## src/rtl/inst_seq_if.sv

```systemverilog
`default_nettype none
// ============================================================================
// Module      : inst_seq_if
// Description : Bundle between a per-PE instruction sequencer and its
//               neighbours. It carries the program-load path (im_we,
//               im_wdata, im_full), the run control (start, busy, done) and
//               the data-memory control bundle (inst_v, inst, rden, wben,
//               shift_v).
//               master : the sequencer side. It drives im_full, busy, done
//                        and the data-memory controls.
//               slave  : the host / data-memory side.
// Revision    : 1.0  initial release
// ============================================================================
interface inst_seq_if #(
    parameter int INST_WIDTH = 32
);
    logic                  im_we;
    logic [INST_WIDTH-1:0] im_wdata;
    logic                  im_full;
    logic                  start;
    logic                  busy;
    logic                  done;
    logic                  inst_v;
    logic [INST_WIDTH-1:0] inst;
    logic                  rden;
    logic                  wben;
    logic                  shift_v;

    modport master (
        input  im_we, im_wdata, start,
        output im_full, busy, done, inst_v, inst, rden, wben, shift_v
    );

    modport slave (
        output im_we, im_wdata, start,
        input  im_full, busy, done, inst_v, inst, rden, wben, shift_v
    );
endinterface
`default_nettype wire

```

## src/rtl/inst_seq.sv

```systemverilog
`default_nettype none
// ============================================================================
// Module      : inst_seq
// Description : Per-PE instruction sequencer that sits in front of the PE
//               data memory. A short program is loaded into a local
//               instruction memory and replayed on start. The replay drives
//               the data-memory control bundle. The sequencer delays the
//               write-back enable so that it lines up with the ALU result,
//               and it pulses done once the last write-back has retired.
//
// Ports       : clk      - clock; all logic runs on the rising edge
//               rst      - synchronous active-high reset
//               loop_cnt - extra passes of the program, sampled at start
//                          (present only when INST_SEQ_LOOP_EN is defined)
//               bus      - inst_seq_if.master:
//                            im_we/im_wdata/im_full  program load
//                            start/busy/done         run control
//                            inst_v/inst/rden/wben/shift_v  data memory
//
// Instruction : [31:24] opcode, [23:16] src2, [15:8] src1, [7:0] dst
//               0x00 NOP, 0x01 RD, 0x02 ALU, 0x03 SHIFT, 0xFF END.
//               Every other opcode is issued like a NOP.
//
// Build macro : INST_SEQ_LOOP_EN - when defined, adds the loop_cnt input.
//               The program is then replayed loop_cnt+1 times per start.
//
// Revision    : 1.0  initial release
// ============================================================================
module inst_seq #(
    parameter int INST_WIDTH    = 32,
    parameter int IM_DEPTH      = 64,
    parameter int IM_ADDR_WIDTH = 6,
    parameter int WB_LAT        = 5    // >= 2; read 1 + BRAM reg 1 + ALU 3
) (
    input  wire logic        clk,
    input  wire logic        rst,
`ifdef INST_SEQ_LOOP_EN
    input  wire logic [7:0]  loop_cnt,
`endif
    inst_seq_if.master       bus
);

    // ------------------------------------------------------------------
    // Constants
    // ------------------------------------------------------------------
    localparam logic [7:0] c_OP_RD    = 8'h01;
    localparam logic [7:0] c_OP_ALU   = 8'h02;
    localparam logic [7:0] c_OP_SHIFT = 8'h03;
    localparam logic [7:0] c_OP_END   = 8'hFF;

    // The program length counts from 0 to IM_DEPTH inclusive, so it needs
    // one more bit than a memory address.
    localparam int c_LEN_W = IM_ADDR_WIDTH + 1;
    localparam logic [c_LEN_W-1:0] c_LEN_FULL = c_LEN_W'(IM_DEPTH);

    // This mask covers every write-back stage except the tail. A pulse in
    // the tail is already on wben, so it counts as retired once the tail
    // is the only set bit.
    localparam logic [WB_LAT-1:0] c_WB_BODY = {1'b0, {(WB_LAT-1){1'b1}}};

    typedef enum logic [2:0] {
        S_IDLE     = 3'd0,
        S_FETCH    = 3'd1,
        S_ISSUE    = 3'd2,
        S_SHIFTING = 3'd3,
        S_DRAIN    = 3'd4
    } state_t;

    // ------------------------------------------------------------------
    // State
    // ------------------------------------------------------------------
    state_t                   r_state;
    logic [INST_WIDTH-1:0]    r_im [IM_DEPTH];
    logic [c_LEN_W-1:0]       r_len;        // load pointer == program length
    logic [IM_ADDR_WIDTH-1:0] r_pc;
    logic [7:0]               r_ir_op;      // opcode of the fetched entry
    logic [7:0]               r_ir_dst;     // dst field of the fetched entry
    logic [7:0]               r_shift_cnt;
    logic                     r_shift_last; // the SHIFT was the final entry
    logic [WB_LAT-1:0]        r_wb;         // write-back delay line

    logic                     r_inst_v;
    logic [INST_WIDTH-1:0]    r_inst;
    logic                     r_rden;
    logic                     r_shift_v;
    logic                     r_busy;
    logic                     r_done;

    // ------------------------------------------------------------------
    // Combinational helpers
    // ------------------------------------------------------------------
    logic                  w_full;
    logic                  w_load;
    logic                  w_start_ok;
    logic [c_LEN_W-1:0]    w_len_eff;
    logic [INST_WIDTH-1:0] w_im_rdata;
    logic [7:0]            w_rd_op;
    logic                  w_last;
    logic                  w_pass_end;
    logic                  w_loop_more;
    logic [7:0]            w_out_op;
    logic                  w_wb_feed;

    assign w_full     = (r_len == c_LEN_FULL);
    assign w_load     = bus.im_we && (r_state == S_IDLE) && !w_full;
    // The FSM returns to IDLE while busy/done are still high. A start in
    // that cycle belongs to the run that is just ending, so it is ignored.
    assign w_start_ok = bus.start && (r_state == S_IDLE) && !r_busy;
    // A load in the same cycle as start counts toward the program length.
    assign w_len_eff  = r_len + {{(c_LEN_W-1){1'b0}}, w_load};

    assign w_im_rdata = r_im[r_pc];
    assign w_rd_op    = w_im_rdata[31:24];

    // r_pc still points at the entry that is being issued.
    assign w_last     = (({1'b0, r_pc} + c_LEN_W'(1)) == r_len);

    // A pass ends on a non-SHIFT entry that is the last entry or an END.
    // It also ends when a SHIFT that was the last entry finishes counting.
    assign w_pass_end = ((r_state == S_ISSUE) && (r_ir_op != c_OP_SHIFT) &&
                         (w_last || (r_ir_op == c_OP_END))) ||
                        ((r_state == S_SHIFTING) && (r_shift_cnt == 8'd0) &&
                         r_shift_last);

    // The data-memory side of the bundle is derived from the presented
    // instruction. The derivation does not depend on the FSM state.
    assign w_out_op   = r_inst[31:24];
    assign w_wb_feed  = r_inst_v && (w_out_op == c_OP_ALU);

    // ------------------------------------------------------------------
    // Optional multi-pass replay
    // ------------------------------------------------------------------
`ifdef INST_SEQ_LOOP_EN
    logic [7:0] r_loop_rem;

    always_ff @(posedge clk) begin
        if (rst) begin
            r_loop_rem <= 8'd0;
        end else if (w_start_ok) begin
            r_loop_rem <= loop_cnt;
        end else if (w_pass_end && (r_loop_rem != 8'd0)) begin
            r_loop_rem <= r_loop_rem - 8'd1;
        end
    end

    assign w_loop_more = (r_loop_rem != 8'd0);
`else
    assign w_loop_more = 1'b0;
`endif

    // ------------------------------------------------------------------
    // Instruction memory (write port only; it holds no reset)
    // ------------------------------------------------------------------
    always_ff @(posedge clk) begin
        if (w_load) begin
            r_im[r_len[IM_ADDR_WIDTH-1:0]] <= bus.im_wdata;
        end
    end

    // ------------------------------------------------------------------
    // Sequencer FSM and registered outputs
    // ------------------------------------------------------------------
    always_ff @(posedge clk) begin
        if (rst) begin
            r_state      <= S_IDLE;
            r_len        <= '0;
            r_pc         <= '0;
            r_ir_op      <= 8'd0;
            r_ir_dst     <= 8'd0;
            r_shift_cnt  <= 8'd0;
            r_shift_last <= 1'b0;
            r_wb         <= '0;
            r_inst_v     <= 1'b0;
            r_inst       <= '0;
            r_rden       <= 1'b0;
            r_shift_v    <= 1'b0;
            r_busy       <= 1'b0;
            r_done       <= 1'b0;
        end else begin
            // rden follows inst_v by one cycle for the opcodes that read.
            // The write-back delay line shifts every cycle, so pulses
            // move through it in lock-step and are never merged.
            r_rden   <= r_inst_v && ((w_out_op == c_OP_RD) ||
                                     (w_out_op == c_OP_ALU));
            r_wb     <= {r_wb[WB_LAT-2:0], w_wb_feed};
            r_inst_v <= 1'b0;
            r_done   <= 1'b0;

            if (w_load) begin
                r_len <= r_len + c_LEN_W'(1);
            end

            case (r_state)
                S_IDLE: begin
                    r_busy <= 1'b0;
                    r_pc   <= '0;
                    if (w_start_ok) begin
                        if (w_len_eff == '0) begin
                            r_done <= 1'b1;
                        end else begin
                            r_busy  <= 1'b1;
                            r_state <= S_FETCH;
                        end
                    end
                end

                S_FETCH: begin
                    // The IM read is registered straight into the output
                    // stage, so the instruction is presented during ISSUE.
                    // SHIFT and END are not issued, and inst keeps the
                    // value it had before.
                    r_ir_op  <= w_rd_op;
                    r_ir_dst <= w_im_rdata[7:0];
                    if ((w_rd_op != c_OP_SHIFT) && (w_rd_op != c_OP_END)) begin
                        r_inst_v <= 1'b1;
                        r_inst   <= w_im_rdata;
                    end
                    r_state <= S_ISSUE;
                end

                S_ISSUE: begin
                    r_pc <= r_pc + 1'b1;
                    if (r_ir_op == c_OP_SHIFT) begin
                        // shift_v stays high while the count runs from dst
                        // down to 0, which is dst+1 cycles.
                        r_shift_v    <= 1'b1;
                        r_shift_cnt  <= r_ir_dst;
                        r_shift_last <= w_last;
                        r_state      <= S_SHIFTING;
                    end else if (w_pass_end) begin
                        if (w_loop_more) begin
                            r_pc    <= '0;
                            r_state <= S_FETCH;
                        end else begin
                            r_state <= S_DRAIN;
                        end
                    end else begin
                        r_state <= S_FETCH;
                    end
                end

                S_SHIFTING: begin
                    if (r_shift_cnt == 8'd0) begin
                        r_shift_v <= 1'b0;
                        if (w_pass_end) begin
                            if (w_loop_more) begin
                                r_pc    <= '0;
                                r_state <= S_FETCH;
                            end else begin
                                r_state <= S_DRAIN;
                            end
                        end else begin
                            r_state <= S_FETCH;
                        end
                    end else begin
                        r_shift_cnt <= r_shift_cnt - 8'd1;
                    end
                end

                S_DRAIN: begin
                    // busy stays high through the done cycle. IDLE clears
                    // busy one cycle later.
                    if ((r_wb & c_WB_BODY) == '0) begin
                        r_done  <= 1'b1;
                        r_pc    <= '0;
                        r_state <= S_IDLE;
                    end
                end

                default: begin
                    r_state <= S_IDLE;
                end
            endcase
        end
    end

    // ------------------------------------------------------------------
    // Outputs
    // ------------------------------------------------------------------
    assign bus.im_full = w_full;
    assign bus.busy    = r_busy;
    assign bus.done    = r_done;
    assign bus.inst_v  = r_inst_v;
    assign bus.inst    = r_inst;
    assign bus.rden    = r_rden;
    assign bus.wben    = r_wb[WB_LAT-1];
    assign bus.shift_v = r_shift_v;

endmodule
`default_nettype wire

```

## src/flat_wrapper.sv

```systemverilog
// flat-port wrapper written by rule: the top's interface ports become plain ports
module inst_seq_flat 
#(
    parameter int INST_WIDTH    = 32,
    parameter int IM_DEPTH      = 64,
    parameter int IM_ADDR_WIDTH = 6,
    parameter int WB_LAT        = 5                                        
)
  (clk, rst, bus_im_we, bus_im_wdata, bus_start, bus_im_full, bus_busy, bus_done, bus_inst_v, bus_inst, bus_rden, bus_wben, bus_shift_v);
  inst_seq_if #(.INST_WIDTH(INST_WIDTH)) bus_i ();
  input  wire logic clk;
  input  wire logic rst;
  input wire logic [$bits(bus_i.im_we)-1:0] bus_im_we;
  input wire logic [$bits(bus_i.im_wdata)-1:0] bus_im_wdata;
  input wire logic [$bits(bus_i.start)-1:0] bus_start;
  output wire logic [$bits(bus_i.im_full)-1:0] bus_im_full;
  output wire logic [$bits(bus_i.busy)-1:0] bus_busy;
  output wire logic [$bits(bus_i.done)-1:0] bus_done;
  output wire logic [$bits(bus_i.inst_v)-1:0] bus_inst_v;
  output wire logic [$bits(bus_i.inst)-1:0] bus_inst;
  output wire logic [$bits(bus_i.rden)-1:0] bus_rden;
  output wire logic [$bits(bus_i.wben)-1:0] bus_wben;
  output wire logic [$bits(bus_i.shift_v)-1:0] bus_shift_v;
  assign bus_i.im_we = bus_im_we;
  assign bus_i.im_wdata = bus_im_wdata;
  assign bus_i.start = bus_start;
  assign bus_im_full = bus_i.im_full;
  assign bus_busy = bus_i.busy;
  assign bus_done = bus_i.done;
  assign bus_inst_v = bus_i.inst_v;
  assign bus_inst = bus_i.inst;
  assign bus_rden = bus_i.rden;
  assign bus_wben = bus_i.wben;
  assign bus_shift_v = bus_i.shift_v;
  inst_seq #(.INST_WIDTH(INST_WIDTH), .IM_DEPTH(IM_DEPTH), .IM_ADDR_WIDTH(IM_ADDR_WIDTH), .WB_LAT(WB_LAT)) u_core (.clk(clk), .rst(rst), .bus(bus_i));
endmodule
```

## config.mk

```make
export PLATFORM = asap7
export DESIGN_NAME = inst_seq_flat
export DESIGN_NICKNAME = d
export VERILOG_FILES = /design/src/rtl/inst_seq_if.sv /design/src/rtl/inst_seq.sv /design/src/flat_wrapper.sv
export SDC_FILE = /design/constraint.sdc
export NUM_CORES = 2
export LEC_CHECK = 0
export BUFFER_PORTS_ARGS = -buffer_cell BUFx2_ASAP7_75t_R
export CAP_MARGIN = 25
export CORE_AREA = 1.2 1.2 52 52.2
export CORNER = TC
export CTS_BUF_LIST = BUFx8_ASAP7_75t_R BUFx16f_ASAP7_75t_R
export DETAILED_ROUTE_END_ITERATION = 7
export DIE_AREA = 0 0 53.2 53.4
export PLACE_DENSITY = 0.85
export REMOVE_ABC_BUFFERS = 1
export SYNTH_ARGS = -nofsm -noshare
export SYNTH_HDL_FRONTEND = slang
export SYNTH_SLANG_ARGS = --single-unit
```

## constraint.sdc

```tcl
# times in ps, capacitances in fF
create_clock -name clk -period 430 [get_ports clk]
set_input_delay 21.5 -clock clk [delete_from_list [all_inputs] [get_ports clk]]
set_output_delay 21.5 -clock clk [all_outputs]
set_load 10 [all_outputs]
```

==> flow_summary_export.csv <==
group,metric,value,unit
yosys,yosys.area.top_type_share,0.434,
timing,fin_hold_ws,11.5,ps
routing,first_pass_iters,5,
setup_path,path_class,"flop to flop",
setup_path,rrSetupSlack,-96,ps
setup_path,end_kind,"flop",
clock_network,cts_buffers,109,
setup_path,reg2reg_to,"u_core.bus.inst[14]$_SDFFE_PP0P_",
setup_path,critical_path_buf_inv_count,5,
die,die_area,0.00284,mm²
timing,hold_viol_final,0,
min_path,hold_end,"u_core.r_im[20][12]$_DFFE_PP_",
setup_path,cpMostUsedCell,"AO21x1",
final_layout,register_area,623,µm²
timing,fmax,1900,MHz
die,die_y,53.4,µm
timing,slew_headroom,0.0289,
power,power.leakage,1600,nW
yosys,ys_ff_latch,2137,
routing,route.top_layer_used,"M7",
setup_path,cpLargestDelayFamily,"compound AO/OA/AOI/OAI gates",
place,port_buffers,74,
place,place.gp.congestion,0.603,
routing,num_vias,101000,
routing,antenna_left,0,
yosys,yosys-top-cells-area,"DFFHQNx1 43%, AO21x1 18%, NOR2x1 11%, BUFx2 5.5%, AND2x2 5.4%",
min_path,worstHoldStart,"bus_im_wdata[12]",
global_route,track_usage,0.143,
die,initial_core_util,0.558,
setup_path,worstRegToRegCells,13,
outcome,violations,"negative setup slack",
clock_network,cts_root_buffer,"BUFx16f",
routing,dr_wl_m3,17200,µm
timing,fin_worst_skew,17.7,ps
routing,drc,0,
final_layout,diodes,0,
timing,period_share,1.22,
routing,drt-total-wl,35400,µm
final_layout,multi_input_area,716,µm²
final_layout,final_net_count,11000,
timing,rsz0062_at_grt,"yes",
timing,timing.setup.tns,-3573,ps
yosys,synthTopCellsByCount,"3036 x AO21x1, 2137 x DFFHQNx1, 1838 x NOR2x1",
die,rows,188,
yosys,synthArstFlopShare,0,
die,coreArea,0.00257,mm²
final_layout,drive_gt1_frac,0.236,
clock_network,cts_tree,"built",
clock_network,clock_latency,109,ps
min_path,hp-class,"primary input to flop",
timing,fin_crit,526,ps
setup_path,cp_slowest_cell,"DFFHQNx3",
final_layout,area_growth,3.72,%
timing,fin_ws,-96.0,ps
routing,vias_per_cell,8.70,
die,dieWidth,53.2,µm
setup_path,crit_path_cell_trace,"BUFx12f -> CKINVDCx11 -> BUFx12f -> BUFx3 -> AO21x1 -> AO21x1 -> OA211x2 -> OA33x2 -> AOI221x1 -> AND5x2 -> NOR3x2 -> BUFx6f -> AO21x1",
routing,wl_m4,5750,µm
yosys,ys.flop_type,"DFFHQNx1",
place,place_hpwl,22100,µm
timing,setup_viol,42,
setup_path,max_stage_delay,78,ps
yosys,yosysWarnings,1,
global_route,grt_pass1_wl,51700,µm
timing,worstMarginPinSlew,311,ps
setup_path,critPathLaunchType,"flop",
die,io_pins,75,
clock_network,htree_num_levels,3,
yosys,syn_area_per_cell,0.127,µm²
yosys,synthesis.area,0.00144,mm²
clock_network,cts_buffer_depth,3,
global_route,overflow,0,
routing,drtIter0Drc,2793,
yosys,yosysTopAreaCell,"DFFHQNx1",
power,powerDensity,8740,mW/mm²
setup_path,path_max_fanout,14,
min_path,min_path_cells,2,
clock_network,clk_pin_slew,20,ps
timing,slew_violations,0,
outcome,status,"finished, violations left",
final_layout,nFillCells,11500,
global_route,grt_max_degree,96,
yosys,synth_cell_types,41,
power,worst_ir_drop_vdd,4.75,mV
clock_network,cts.sinks,2137,
yosys,syn-instance-count,11300,
routing,wl_m2,11200,µm
routing,wl_per_cell,3.06,µm
run,drv_cap,0,
yosys,seq_area_frac_synth,0.434,
setup_path,required,520,ps
yosys,yosysMostFrequentCell,"AO21x1",
setup_path,cp.arrival,616,ps
global_route,grt_pass1_vias,89200,
==> power by group <==
part           switching (mW)  internal, mW  leakage (nW)
clock                    2.16          2.19          74.2
combinational            1.05         0.990          1070
sequential              0.225          6.42           456
total                    3.43          9.60          1600
==> final cells by class <==
cell class,instances,area share
repair buffers,610,0.0473
flip-flops and latches,2137,0.418
inverters,298,0.00912
well taps,566,0.0111
clock inverters,65,0.00468
clock buffers,141,0.0288
multi-input cells,7763,0.481
==> worst reg2reg max path: stages (launching register included) <==
cell        delay (ps)
DFFHQNx3            78
BUFx12f             29
CKINVDCx11          20
BUFx12f             33
BUFx3               23
AO21x1              22
AO21x1              21
OA211x2             33
OA33x2              43
AOI221x1            32
AND5x2              66
NOR3x2              43
BUFx6f              34
AO21x1              29
==> registers in the layout (all words and copies together) (netlist names), named ones only <==
register and flops:
u_core.r_im 2048, u_core.bus.inst 32, u_core.r_ir_dst 8, u_core.r_ir_op 8, u_core.r_shift_cnt 8, u_core.r_len 7
u_core.r_pc 6, u_core.r_wb 5, u_core.r_state 3, u_core.bus.busy 1, u_core.bus.done 1, u_core.bus.inst_v 1
u_core.bus.rden 1, u_core.bus.shift_v 1, u_core.r_shift_last 1
==> layout by cell type (no fill, tap or decap), types with 100 or more instances in the layout <==
cell	Yosys	layout
NOR2x1	1838	1838
BUFx6f	9	173
AND2x2	890	885
DFFHQNx1	2137	2131
OA211x2	403	403
BUFx2	1075	132
INVx1	296	300
AO21x1	3036	3035
OA21x2	315	315
BUFx16f	0	131
NAND2x1	565	565
BUFx3	48	238
AOI21x1	100	100
OR3x1	144	141
==> kinds of logic after synthesis <==
group	after synthesis	share of synthesized area
xor+xnor	9	0.00100
buf+inv	1437	0.0680
simple gates	3661	0.224
compound gates	4093	0.273
flops	2137	0.434
==> per-layer routing <==
layer / global-route usage / vias to the layer above
M1: - / 36900
M2: 0.329 / 54500
M3: 0.300 / 8596
M4: 0.0350 / 769
M5: 0.0317 / 49
M6: 0.000692 / 2
M7: 0 / -
==> how the worst max path moves through the flow <==
stage                     start                                to  slack, ps  depth (start not counted)
after detailed placement   flop  u_core.bus.inst[27]$_SDFFE_PP0P_        -64                         13
after global routing       flop  u_core.bus.inst[27]$_SDFFE_PP0P_        -92                         13
after CTS                  flop  u_core.bus.inst[14]$_SDFFE_PP0P_        -72                         12
after global placement     flop  u_core.bus.inst[30]$_SDFFE_PP0P_        -61                         12
after floorplan            flop  u_core.bus.inst[26]$_SDFFE_PP0P_      -8248                          9
final                      flop  u_core.bus.inst[14]$_SDFFE_PP0P_        -96                         13
==> per-stage QoR <==
stage | util | setup WS (ps) | instance area (µm²) | power (mW) | std cells
floorplan | - | -8248 | 1350 | 8.41 | 10200
global placement | 0.555 | -61.3 | 1430 | 8.77 | 11300
detailed placement | 0.555 | -64.2 | 1430 | 8.80 | 11300
CTS | 0.577 | -71.5 | 1490 | 13.0 | 11600
global route | 0.579 | -92.4 | 1490 | 13.2 | 11600
finish | 0.579 | -96.0 | 1490 | 13.0 | 11600
==> what timing repair did <==
action                                  CTS  global route
endpoints found under the setup margin   41            42
pin swaps                                 5            14
hold buffers                             55             3
endpoints found under the hold margin   730            20
gates cloned                              7             7
gates resized for setup                  40            38
setup buffers                             8             2
No activity file was read; power rests on OpenSTA's default activity.
